File: src/rtl/ram_sweep_clr.sv
// Single-clock RAM with one write port, one read port and selectable read latency.
// Clearing walks the array one word per cycle while busy is high, so it maps to block RAM.
module ram_sweep_clr #(
  parameter int WIDTH    = 4,
  parameter int DEPTH    = 16,
  parameter int READ_LAT = 0,
  parameter int RW_MODE  = 0
) (
  input  logic                     clk,
  input  logic                     clr,
  input  logic                     clr_req,
  input  logic                     wen,
  input  logic [$clog2(DEPTH)-1:0] waddr,
  input  logic [WIDTH-1:0]         wdata,
  input  logic                     ren,
  input  logic [$clog2(DEPTH)-1:0] raddr,
  output logic [WIDTH-1:0]         rdata,
  output logic                     rvalid,
  output logic                     busy
);

  localparam int              AW      = $clog2(DEPTH);
  localparam logic [AW:0]     DEPTH_W = (AW+1)'(DEPTH);
  localparam logic [AW-1:0]   LAST    = AW'(DEPTH - 1);

  typedef enum logic {IDLE, CLEAR} state_t;

  state_t            state, state_nx;
  logic [AW-1:0]     ptr, ptr_nx;
  logic [WIDTH-1:0]  mem [DEPTH];

  logic              waddr_ok, raddr_ok;
  logic              mem_we;
  logic [AW-1:0]     mem_wa;
  logic [WIDTH-1:0]  mem_wd;
  logic [AW-1:0]     raddr_idx;
  logic [WIDTH-1:0]  mem_rd;

  // Handshake: a read is accepted when ren is high and busy is low; rvalid marks
  // the cycle its data is on rdata (same cycle for READ_LAT=0, next for READ_LAT=1).
  always_ff @(posedge clk) begin
    if (clr) begin
      state <= CLEAR;
      ptr   <= '0;
    end else begin
      state <= state_nx;
      ptr   <= ptr_nx;
    end
  end

  always_comb begin
    state_nx = state;
    ptr_nx   = ptr;
    case (state)
      IDLE: begin
        if (clr_req) begin
          state_nx = CLEAR;
          ptr_nx   = '0;
        end
      end
      CLEAR: begin
        if (ptr == LAST) begin
          state_nx = IDLE;
          ptr_nx   = '0;
        end else begin
          ptr_nx = ptr + 1'b1;
        end
      end
      default: begin
        state_nx = IDLE;
        ptr_nx   = '0;
      end
    endcase
  end

  assign busy     = (state == CLEAR);
  assign waddr_ok = ({1'b0, waddr} < DEPTH_W);
  assign raddr_ok = ({1'b0, raddr} < DEPTH_W);

  // One physical write port shared by reset, the sweep and user writes.
  always_comb begin
    mem_we = 1'b0;
    mem_wa = '0;
    mem_wd = '0;
    if (clr) begin
      mem_we = 1'b1;
    end else if (busy) begin
      mem_we = 1'b1;
      mem_wa = ptr;
    end else if (wen && waddr_ok) begin
      mem_we = 1'b1;
      mem_wa = waddr;
      mem_wd = wdata;
    end
  end

  always_ff @(posedge clk) begin
    if (mem_we) mem[mem_wa] <= mem_wd;
  end

  assign raddr_idx = raddr_ok ? raddr : '0;
  assign mem_rd    = mem[raddr_idx];

  generate
    if (READ_LAT == 0) begin : g_comb_read
      assign rdata  = (!busy && raddr_ok) ? mem_rd : '0;
      assign rvalid = ren && !busy;
    end else begin : g_reg_read
      logic [WIDTH-1:0] rdata_q;
      logic             rvalid_q;
      logic             collide;

      assign collide = (RW_MODE == 1) && wen && (waddr == raddr);

      always_ff @(posedge clk) begin
        if (clr) begin
          rdata_q  <= '0;
          rvalid_q <= 1'b0;
        end else if (ren && !busy) begin
          rvalid_q <= 1'b1;
          if (!raddr_ok)    rdata_q <= '0;
          else if (collide) rdata_q <= wdata;
          else              rdata_q <= mem_rd;
        end else begin
          rvalid_q <= 1'b0;
        end
      end

      assign rdata  = rdata_q;
      assign rvalid = rvalid_q;
    end
  endgenerate

endmodule

File: config.mk
export PLATFORM = asap7
export DESIGN_NAME = ram_sweep_clr
export DESIGN_NICKNAME = d
export VERILOG_FILES = /design/src/rtl/ram_sweep_clr.sv
export SDC_FILE = /design/constraint.sdc
export NUM_CORES = 1
export LEC_CHECK = 0
export BUFFER_PORTS_ARGS = -buffer_cell BUFx3_ASAP7_75t_R
export CAP_MARGIN = 20
export CORE_MARGIN = 0.75
export CORE_UTILIZATION = 40
export CORNER = BC
export CTS_CLUSTER_DIAMETER = 10
export DETAILED_ROUTE_END_ITERATION = 8
export GPL_TIMING_DRIVEN = 0
export SLEW_MARGIN = 20
export SYNTH_ARGS = -nofsm -noshare
export SYNTH_HDL_FRONTEND = slang
export SYNTH_SLANG_ARGS = --single-unit
export TNS_END_PERCENT = 5
File: constraint.sdc
# times in ps, capacitances in fF
create_clock -name clk -period 370 [get_ports clk]
set_clock_uncertainty 10 [all_clocks]
set_input_delay 37 -clock clk [delete_from_list [all_inputs] [get_ports clk]]
set_output_delay 37 -clock clk [all_outputs]
set_load 2 [all_outputs]
# Word level (Yosys, flattened, before mapping)
# Memories as Yosys holds them, arrays and structs flattened.
# Index checks and enable logic that the tools add are counted.
# classes
n_eq_ne	2
n_reduce_logical	2
bitwise	1
mux	18
addsub	1
# ops
cell	n
4-bit 2-to-1 mux	9
4-bit one-hot mux with 2 select lines	1
1-bit 2-to-1 mux	7
4-bit by 1-bit adder with 4-bit output (second input constant)	1
4-bit == test (second input constant)	1
2-bit != test (second input constant)	1
1-bit one-hot mux with 2 select lines	1
1-bit logical AND	1
1-bit zero test	1
1-bit inverter	1
# word_totals
wordCells	27
n_memories	1
input_bits	17
output_inout_bits	6
regBits	5
mem_bits_rw	64
# memory_table
name	words	word_bits	read_ports	rd_ports_with_merged_regs	wr	line	source
mem	16	4	1	0	1	30	logic [WIDTH-1:0] mem [DEPTH];

# Longest topological paths before layout
# Gate-level depths: netlist (run 1).
# depth
word_depth	5
depth_mapped	8

# Worst setup path after synthesis (run 1)
# Ideal clock, no wire load.
# synth_path
kind	input to output
from	input port raddr[0]
to	output port rdata[0]
slack_ps	166.7
t_required_ps	323.0
arrival_time_ps	156.3
stages	6
cell_sequence	BUFx3 -> BUFx3 -> NAND2x1 -> OA211x2 -> OR3x1 -> AO32x1
# synth_via
elab_chain_cells	2
# synth_lines
item	line	source
start: declaration	16	input logic [$clog2(DEPTH)-1:0] raddr,
memory read 16 x 4 bit	-	
4-bit 2-to-1 mux	106	assign rdata = (!busy && raddr_ok) ? mem_rd : '0;
end: declaration	17	output logic [WIDTH-1:0] rdata,
# Every way passes these cells.

# Worst setup path in the final report (run 1)
# layout_path
from	memory mem[3][1]
to	output port rdata[1]
# layout_via
elab_chain_cells	2
# layout_lines
item	line
start: declaration	30
memory read 16 x 4 bit	-
4-bit 2-to-1 mux	106
# Every way passes these cells.

==> run_results.csv, run 1 <==
group,metric,value,unit
cells_and_area,final_layout_size_suffix_gt1_frac,0.392,
synth,synth.area.top_cells,"DFFHQNx1 38%, NAND2x1 12%, OA21x2 10%",
placement,place_area,57.1,µm²
sta,tightest_slew,55.5,ps
clock_network,post_cts_resized,0,
floorplan,die_h,13.0,µm
floorplan,ioPinCount,23,
power,power.switching,0.194,mW
synth,yosysSeqAreaShare,0.381,
power,power.internal,0.531,mW
sta,final_hold_viol_count,0,
critical_path,cp_data_arrival_time,201,ps
synth,syn_nets,428,
power,cellPowerDensity,12300,nW/µm²
global_routing,grt_pass1_wl,1.72,mm
drt,ant_nets,0,
synth,synth.distinct_cells,33,
clock_network,cts_sinks,69,
drt,wl_per_cell,2.03,µm
drt,drt-initial-drc-count,57,
sta,min_period_over_period,0.671,
synth,ys_seq_elements,69,
sta,max_freq,4030,MHz
drt,remaining_drc_errors,0,
sta,setup-tns-final,0,ps
clock_network,cts_buffers,9,
power,p_leak,39.9,nW
floorplan,die_area,169,µm²
worst_hold_path,min_delay_path_depth,3,
critical_path,path_cells,"NAND2x1, OA211x2, OR3x1, OA21x2, AO32x1, BUFx3",
critical_path,cpMaxStageDelayCell,"DFFHQNx1",
clock_network,cts_root_buf,"BUFx4",
power,pwr-share-comb,0.204,
global_routing,grt_pass1_vias,3434,
sta,final-max-slew-violation-count,0,
critical_path,cp.required,323,ps
placement,hpwlAfterDp,794,µm
critical_path,worstPathMaxFanout,2,
drt,drt_first_pass_iters,4,
critical_path,critPathMaxStageDelay,44,ps
clock_network,insertion_delay,47,ps
clock_network,cts_setup_buffers,0,
cells_and_area,fin_nets,461,
job,drv_cap,0,
placement,io_buffer_count,21,
synth,yosysWarnings,1,
sta,finalSetupViolCount,0,
synth,syn_area,52.9,µm²
synth,synth_top_area_share,0.381,
power,vdd_drop_max,0.00262,V
critical_path,path_class,"register to output pin",
synth,netlist_instances,411,
drt,wl,1.08,mm
cells_and_area,multi_input_area,28.8,µm²
floorplan,die_w,13.0,µm
placement,place_congestion,0.557,
synth,async_reset_ff_frac,0,
drt,via_per_inst,6.75,
clock_network,cts_buffer_depth,2,
cells_and_area,final_area,58.8,µm²
worst_hold_path,hold_start,"clr",
synth,synth_top_area_cell,"DFFHQNx1",
worst_hold_path,hold_path_class,"input pin to register",
clock_network,tritoncts,"done",
floorplan,start_util,0.407,
drt,vias,3600,
critical_path,start_kind,"register",
clock_network,clkTransAtPathRegs,17,ps
power,power.share.clock,0.271,
critical_path,critPathCaptureType,"output pin",
sta,timing.hold.ws,4.09,ps
critical_path,ff2ff_setup_slack,164,ps
synth,yosys-top-cells-count,"73 x NAND2x1, 69 x DFFHQNx1, 53 x OA21x2",
cells_and_area,area_growth,11.3,%
critical_path,r2r_cells,8,
cells_and_area,regArea,20.1,µm²
global_routing,grt_max_degree,12,
clock_network,cts_max_level,3,
sta,finalCriticalPeriod,248,ps
synth,synth_ff_type,"DFFHQNx1",
power,p_seq_frac,0.525,
sta,rsz0062_at_grt,"no",
floorplan,rows,42,
global_routing,gr-total-overflow,0,
critical_path,r2r_end,"mem[13][3]",
floorplan,core,130,µm²
outcome,outcome,"finished, final reports clean",
cells_and_area,final_cells,533,
worst_hold_path,worstHoldEndpoint,"busy",
critical_path,r2r-start,"busy",
cells_and_area,antenna_cells,0,
synth,synth.most_common_cell,"NAND2x1",
sta,slew_headroom,0.826,
cells_and_area,fin_util,0.453,
global_routing,track_usage,0.0850,
clock_network,ctsHoldBuffers,1,
placement,place_inst,516,
power,p_sw_frac,0.268,
synth,synth.avg_cell_area,0.129,µm²
cells_and_area,num-fill-cells,700,
-- cell families after synthesis --
kind of cell	synth area share
AOI/OAI and AO/OA	0.282
xor gates and xnor gates	0.00607
buffers and inverters	0.0737
DFF	0.381
and+or+nand+nor	0.257
-- routing by layer --
metal / routed length, µm / GRT usage
M2: 479 / 0.203
M3: 519 / 0.164
M4: 56 / 0.0188
M5: 27 / 0.0297
M6: 0 / 0
M7: 0 / 0
-- power by group through the flow --
stage | logic [mW] | registers, mW | clock network, mW
global placement | 0.146 | 0.391 | 0
floorplan | 0.131 | 0.387 | 0
detailed placement | 0.147 | 0.391 | 0
CTS | 0.148 | 0.381 | 0.200
global route | 0.155 | 0.383 | 0.208
finish | 0.148 | 0.381 | 0.196
-- sequential cells by signal, summed over array words and instances, names as in the netlist --
signal,count
busy,1
mem,64
ptr,4
-- area by class of cell --
cell class                 instances  share of cell area
buffer                            31              0.0488
clock buffer                      13              0.0240
clock inverter                     3             0.00372
inverter                          23              0.0173
multi-input combinational        288               0.490
sequential                        69               0.342
tap                               84              0.0416
timing repair buffer              22              0.0325
-- worst max path at each step --
stage / start / to / slack [ps] / depth (start not counted)
2_1_floorplan: raddr[0] / rdata[0] / 167 / 6
3_3_place_gp: raddr[0] / rdata[2] / 130 / 8
3_5_place_dp: raddr[0] / rdata[2] / 129 / 8
4_1_cts: mem[3][1] / rdata[1] / 121 / 6
5_1_grt: mem[3][1] / rdata[1] / 116 / 6
6_report: mem[3][1] / rdata[1] / 122 / 6
-- placed cells by master, fill, tap and decap left out, types with 3 or more instances in the layout --
cell type / Yosys / final
AND2x2: 25 / 25
AND3x1: 6 / 6
AO21x1: 31 / 31
AO32x1: 5 / 5
AOI21x1: 5 / 5
BUFx2: 13 / 16
BUFx3: 14 / 35
BUFx4: 0 / 9
BUFx6f: 3 / 3
DFFHQNx1: 69 / 69
INVx1: 22 / 22
INVx3: 0 / 3
NAND2x1: 73 / 73
NAND3x1: 3 / 3
NOR2x1: 13 / 13
OA211x2: 18 / 18
OA21x2: 53 / 53
OAI21x1: 23 / 23
OR2x2: 3 / 3
OR3x1: 10 / 10
OR4x1: 8 / 8
-- through the flow --
step | total power [mW] | setup slack [ps]
4_1_cts | 0.728 | 121
3_5_place_dp | 0.538 | 129
6_report | 0.725 | 122
3_3_place_gp | 0.537 | 130
2_1_floorplan | 0.517 | 167
5_1_grt | 0.746 | 116
-- critical path: cells and delay by family, from the launching register on --
family / cells / cell delay [ps]
buf+inv: 1 / 15
compound gates: 3 / 63
simple gates: 2 / 32
flops: 1 / 44
No activity file was read; power rests on OpenSTA's default activity.
==> run 2, diff against run 1 <==
Clock period 370 ps to 250 ps, I/O delays scaled along.
==> run 2 against run 1 <==
Net effect: die area unchanged; count of clock-buffer cells in the layout unchanged; first-iteration DRC count is 19% higher; critical path depth is the same; final cell count is 0.56% higher; hold slack worse by 1.5 ps; setup slack worse by 110 ps; via count up 2.2%; register-to-register slack worse by 120 ps; largest cell class unchanged; highest routed layer unchanged.
==> run_results.csv, run 2 (synthesis gave the netlist of run 1 again) <==
group,metric,value,unit
critical_path,r2r-start,"busy",
clock_network,post_cts_resized,0,
critical_path,critPathCaptureType,"output pin",
sta,setup-tns-final,0,ps
clock_network,cts_buffers,9,
critical_path,ff2ff_setup_slack,44,ps
clock_network,cts_sinks,69,
critical_path,path_class,"register to output pin",
clock_network,cts_root_buf,"BUFx4",
sta,setup_ws,13.8,ps
critical_path,crit_family,"compound AO/OA/AOI/OAI gates",
critical_path,r2r_cells,8,
sta,timing.hold.ws,2.64,ps
worst_hold_path,min_delay_path_depth,4,
critical_path,start_kind,"register",
clock_network,cts_setup_buffers,0,
critical_path,worstPathMaxFanout,2,
clock_network,clkTransAtPathRegs,18,ps
placement,place_congestion,0.557,
placement,post-place-ws,32.8,ps
global_routing,use_m2,0.202,
cells_and_area,largest_register_ff_count,64,
clock_network,ctsHoldBuffers,4,
clock_network,cts_buffer_depth,2,
critical_path,cp.required,215,ps
sta,slew_headroom,0.825,
critical_path,cp_data_arrival_time,201,ps
global_routing,busiest_layer,"M2",
sta,final_hold_viol_count,0,
placement,place_area,57.1,µm²
placement,hpwlAfterDp,794,µm
drt,ant_nets,0,
sta,finalCriticalPeriod,236,ps
cells_and_area,antenna_cells,0,
worst_hold_path,worstHoldEndpoint,"mem[15][3]",
floorplan,ioPinCount,23,
clock_network,tritoncts,"done",
floorplan,die_area,169,µm²
global_routing,grt_pass1_wl,1.72,mm
worst_hold_path,hold_path_class,"input pin to register",
cells_and_area,regMostFlops,"mem",
drt,wl,1.09,mm
outcome,outcome,"finished, final reports clean",
drt,remaining_drc_errors,0,
sta,final-max-slew-violation-count,0,
clock_network,cts_max_level,3,
clock_network,insertion_delay,47,ps
power,cellPowerDensity,18200,nW/µm²
drt,wl_per_cell,2.03,µm
floorplan,core,130,µm²
placement,io_buffer_count,21,
cells_and_area,final_cells,536,
global_routing,grt_max_degree,12,
drt,drt-initial-drc-count,68,
cells_and_area,area_growth,11.8,%
drt,vias,3680,
global_routing,grt_pass1_vias,3456,
drt,drt_first_pass_iters,2,
power,vdd_drop_max,0.00387,V
sta,finalSetupViolCount,0,
cells_and_area,final_area,59.1,µm²
drt,via_per_inst,6.87,
power,p_leak,40.0,nW
floorplan,die_w,13.0,µm
cells_and_area,layout_commonest_cell,"NAND2x1",
global_routing,gr-total-overflow,0,
sta,min_period_over_period,0.945,
cells_and_area,final_layout_size_suffix_gt1_frac,0.396,
critical_path,critPathMaxStageDelay,44,ps
placement,place_inst,516,
cells_and_area,final_cell_mix,"73 x NAND2x1, 69 x DFFHQNx1, 53 x OA21x2",
critical_path,cpMaxStageDelayCell,"DFFHQNx1",
job,drv_cap,0,
sta,tightest_slew,55.9,ps
sta,max_freq,4230,MHz
critical_path,r2r_end,"mem[13][3]",
floorplan,start_util,0.407,
sta,rsz0062_at_grt,"no",
global_routing,track_usage,0.0852,
critical_path,path_cells,"NAND2x1, OA211x2, OR3x1, OA21x2, AO32x1, BUFx3",
floorplan,die_h,13.0,µm
global_routing,m4_usage,0.0188,
floorplan,rows,42,
global_routing,use_m3,0.166,
critical_path,cp_num_buf_inv,1,
cells_and_area,fin_nets,464,
worst_hold_path,hold_start,"wdata[3]",
## run 2: changes by cell type in the layout (fill, tap and decap cells not counted)
cell | previous run | this run
BUFx2 | 16 | 19
## run 2: how the worst max path moves through the flow
stage          startpoint         to  slack (ps)  cells after the start
2_1_floorplan        busy  mem[4][3]          56                      7
3_3_place_gp     raddr[0]   rdata[2]          34                      8
3_5_place_dp     raddr[0]   rdata[2]          33                      8
4_1_cts         mem[3][1]   rdata[1]          13                      6
5_1_grt         mem[3][1]   rdata[1]           9                      6
6_report        mem[3][1]   rdata[1]          14                      6
## run 2: power by group
| group | internal, mW | switching (mW) | leakage (nW) |
|---|---|---|---|
| Clock | 0.138 | 0.152 | 1.23 |
| Sequential | 0.516 | 0.0477 | 9.74 |
| Combinational | 0.132 | 0.0878 | 29.0 |
| Total | 0.786 | 0.287 | 40.0 |
## run 2: worst min-delay path, delay by kind of cell
kind                   cells  cell delay [ps]
AO/OA/AOI/OAI              1                6
AND/OR/NAND/NOR            2               31
buffers and inverters      1               10
## run 2: metal layers
metal	routed length, µm	vias to the layer above
M7	0	-
M3	518	155
M4	71	35
M2	467	2017
M1	-	1473
M5	28	0
M6	0	0
## run 2: final cells by class
| class | instances | area [µm²] |
|---|---|---|
| fillers | 696 | 70.8 |
| multi-input cells | 288 | 28.8 |
| flip-flops and latches | 69 | 20.1 |
| plain buffers | 31 | 2.87 |
| well taps | 84 | 2.45 |
| repair buffers | 25 | 2.13 |
| clock buffers | 13 | 1.41 |
| inverters | 23 | 1.02 |
| clock inverters | 3 | 0.219 |
## run 2: stage by stage
step / power [mW] / util
floorplan: 0.765 / -
global placement: 0.795 / 0.440
detailed placement: 0.797 / 0.440
CTS: 1.08 / 0.455
global route: 1.11 / 0.455
finish: 1.07 / 0.455
==> run 3, diff against run 2 <==
Settings changed: CORE_UTILIZATION 40 to 61, PLACE_DENSITY set to 0.82.
==> run 3 against run 2 <==
Net effect: final cell count down 3.0%; routed wire length down 9.0%; hold slack worse by 1.1 ps; clock power up 13%; non-clock buffer count up 1; sequential power down 0.7%; via count up 2.9%; power up 3.1%; setup slack worse by 0.29 ps; fmax down 0.12%; critical path depth unchanged; cell area down 0.27%; critical path type unchanged; highest routed layer unchanged.
==> run_results.csv, run 3 (synthesis gave the netlist of run 1 again) <==
group,metric,value,unit
outcome,outcome,"finished, final reports clean",
clock_network,insertion_delay,47,ps
floorplan,die_area,117,µm²
critical_path,ff2ff_setup_slack,41,ps
floorplan,core,85.3,µm²
cells_and_area,regArea,20.1,µm²
clock_network,post_cts_resized,0,
clock_network,ctsHoldBuffers,4,
global_routing,grt_pass1_vias,3417,
drt,drt-initial-drc-count,86,
sta,setup-tns-final,0,ps
critical_path,critPathMaxStageDelay,47,ps
critical_path,critPathCaptureType,"output pin",
global_routing,grt_max_degree,12,
cells_and_area,regMostFlops,"mem",
drt,remaining_drc_errors,0,
critical_path,r2r-start,"busy",
power,cellPowerDensity,18800,nW/µm²
cells_and_area,final_area,58.9,µm²
cells_and_area,final_cells,520,
drt,vias,3786,
critical_path,worstPathMaxFanout,2,
sta,finalCriticalPeriod,237,ps
clock_network,cts_sinks,69,
cells_and_area,layout_commonest_cell,"NAND2x1",
clock_network,cts_buffer_depth,2,
critical_path,cp.required,215,ps
clock_network,cts_root_buf,"BUFx2",
floorplan,die_w,10.8,µm
critical_path,cp_data_arrival_time,202,ps
drt,wl_per_cell,1.90,µm
clock_network,cts_max_level,3,
power,p_leak,40.3,nW
worst_hold_path,hold_path_class,"input pin to register",
cells_and_area,largest_register_ff_count,64,
global_routing,gr-total-overflow,0,
clock_network,clkTransAtPathRegs,26,ps
clock_network,tritoncts,"done",
critical_path,crit_path_start,"mem[11][0]",
cells_and_area,antenna_cells,0,
placement,place_area,56.7,µm²
power,vdd_drop_max,0.00548,V
floorplan,start_util,0.620,
critical_path,path_cells,"NAND2x1, OA211x2, OR3x1, OA21x2, AO32x1, BUFx3",
cells_and_area,final_cell_mix,"73 x NAND2x1, 69 x DFFHQNx1, 53 x OA21x2",
critical_path,start_kind,"register",
critical_path,path_class,"register to output pin",
cells_and_area,fin_util,0.691,
critical_path,r2r_cells,7,
drt,via_per_inst,7.28,
cells_and_area,num-fill-cells,450,
critical_path,r2r_end,"mem[4][3]",
sta,rsz0062_at_grt,"no",
cells_and_area,fin_nets,465,
floorplan,ioPinCount,23,
placement,place_congestion,0.567,
critical_path,cpMaxStageDelayCell,"DFFHQNx1",
sta,tightest_slew,58.4,ps
drt,ant_nets,0,
sta,final-max-slew-violation-count,0,
drt,wl,988,µm
sta,finalSetupViolCount,0,
floorplan,die_h,10.8,µm
sta,min_period_over_period,0.946,
floorplan,rows,34,
placement,place_inst,500,
job,drv_cap,0,
drt,drt_first_pass_iters,3,
cells_and_area,area_growth,11.4,%
clock_network,cts_buffers,9,
cells_and_area,multi_input_area,28.8,µm²
sta,max_freq,4230,MHz
placement,hpwlAfterDp,714,µm
critical_path,crit_end,"rdata[0]",
sta,final_hold_viol_count,0,
placement,io_buffer_count,21,
clock_network,cts_setup_buffers,0,
sta,slew_headroom,0.817,
global_routing,grt_pass1_wl,1.60,mm
global_routing,track_usage,0.112,
cells_and_area,final_layout_size_suffix_gt1_frac,0.396,
[run 3: cell count changes in the layout (fill, tap and decap cells not counted)]
cell    previous run  this run
INVx3              3         1
BUFx2             19        27
BUFx12             1         2
BUFx4              9         0
BUFx24             0         1
BUFx4f             1         2
[run 3: area by class of cell]
cell class / count / area share
Tap cell: 68 / 0.0337
Clock inverter: 1 / 0.00124
Multi-Input combinational cell: 288 / 0.490
Inverter: 23 / 0.0173
Clock buffer: 14 / 0.0304
Timing Repair Buffer: 26 / 0.0374
Sequential cell: 69 / 0.342
Buffer: 31 / 0.0488
[run 3: worst min-delay path by stage]
stage	from	to	slack [ps]	depth (start not counted)
after global routing	wdata[2]	mem[2][2]	0.4	3
final	clr	busy	2	4
after floorplan	clr	busy	22	2
after CTS	wdata[3]	mem[15][3]	0.3	4
after global placement	mem[9][1]	mem[9][1]	24	1
after detailed placement	mem[15][1]	mem[15][1]	25	1
[run 3: power by group]
group	internal [mW]	switching, mW
clock network	0.176	0.151
logic	0.133	0.0879
registers	0.514	0.0453
total	0.822	0.285
[run 3: critical path, delay by kind of cell, from the launching register on]
family	cells	cell delay, ps
AO/OA/AOI/OAI	3	63
flip-flops	1	47
AND/OR/NAND/NOR	2	29
buffers and inverters	1	14
[run 3: per-stage QoR]
stage,setup slack [ps],hold slack [ps],power [mW]
2_1_floorplan,56.0,21.8,0.765
3_3_place_gp,37.9,24.5,0.790
3_5_place_dp,37.6,24.8,0.793
4_1_cts,14.5,0.274,1.10
5_1_grt,7.85,0.440,1.13
6_report,13.5,1.53,1.11
[run 3: metal layers]
layer	routed length, µm	track usage
M2	379	0.269
M3	483	0.223
M4	102	0.0175
M5	23	0.0330
M6	0	0
M7	0	0
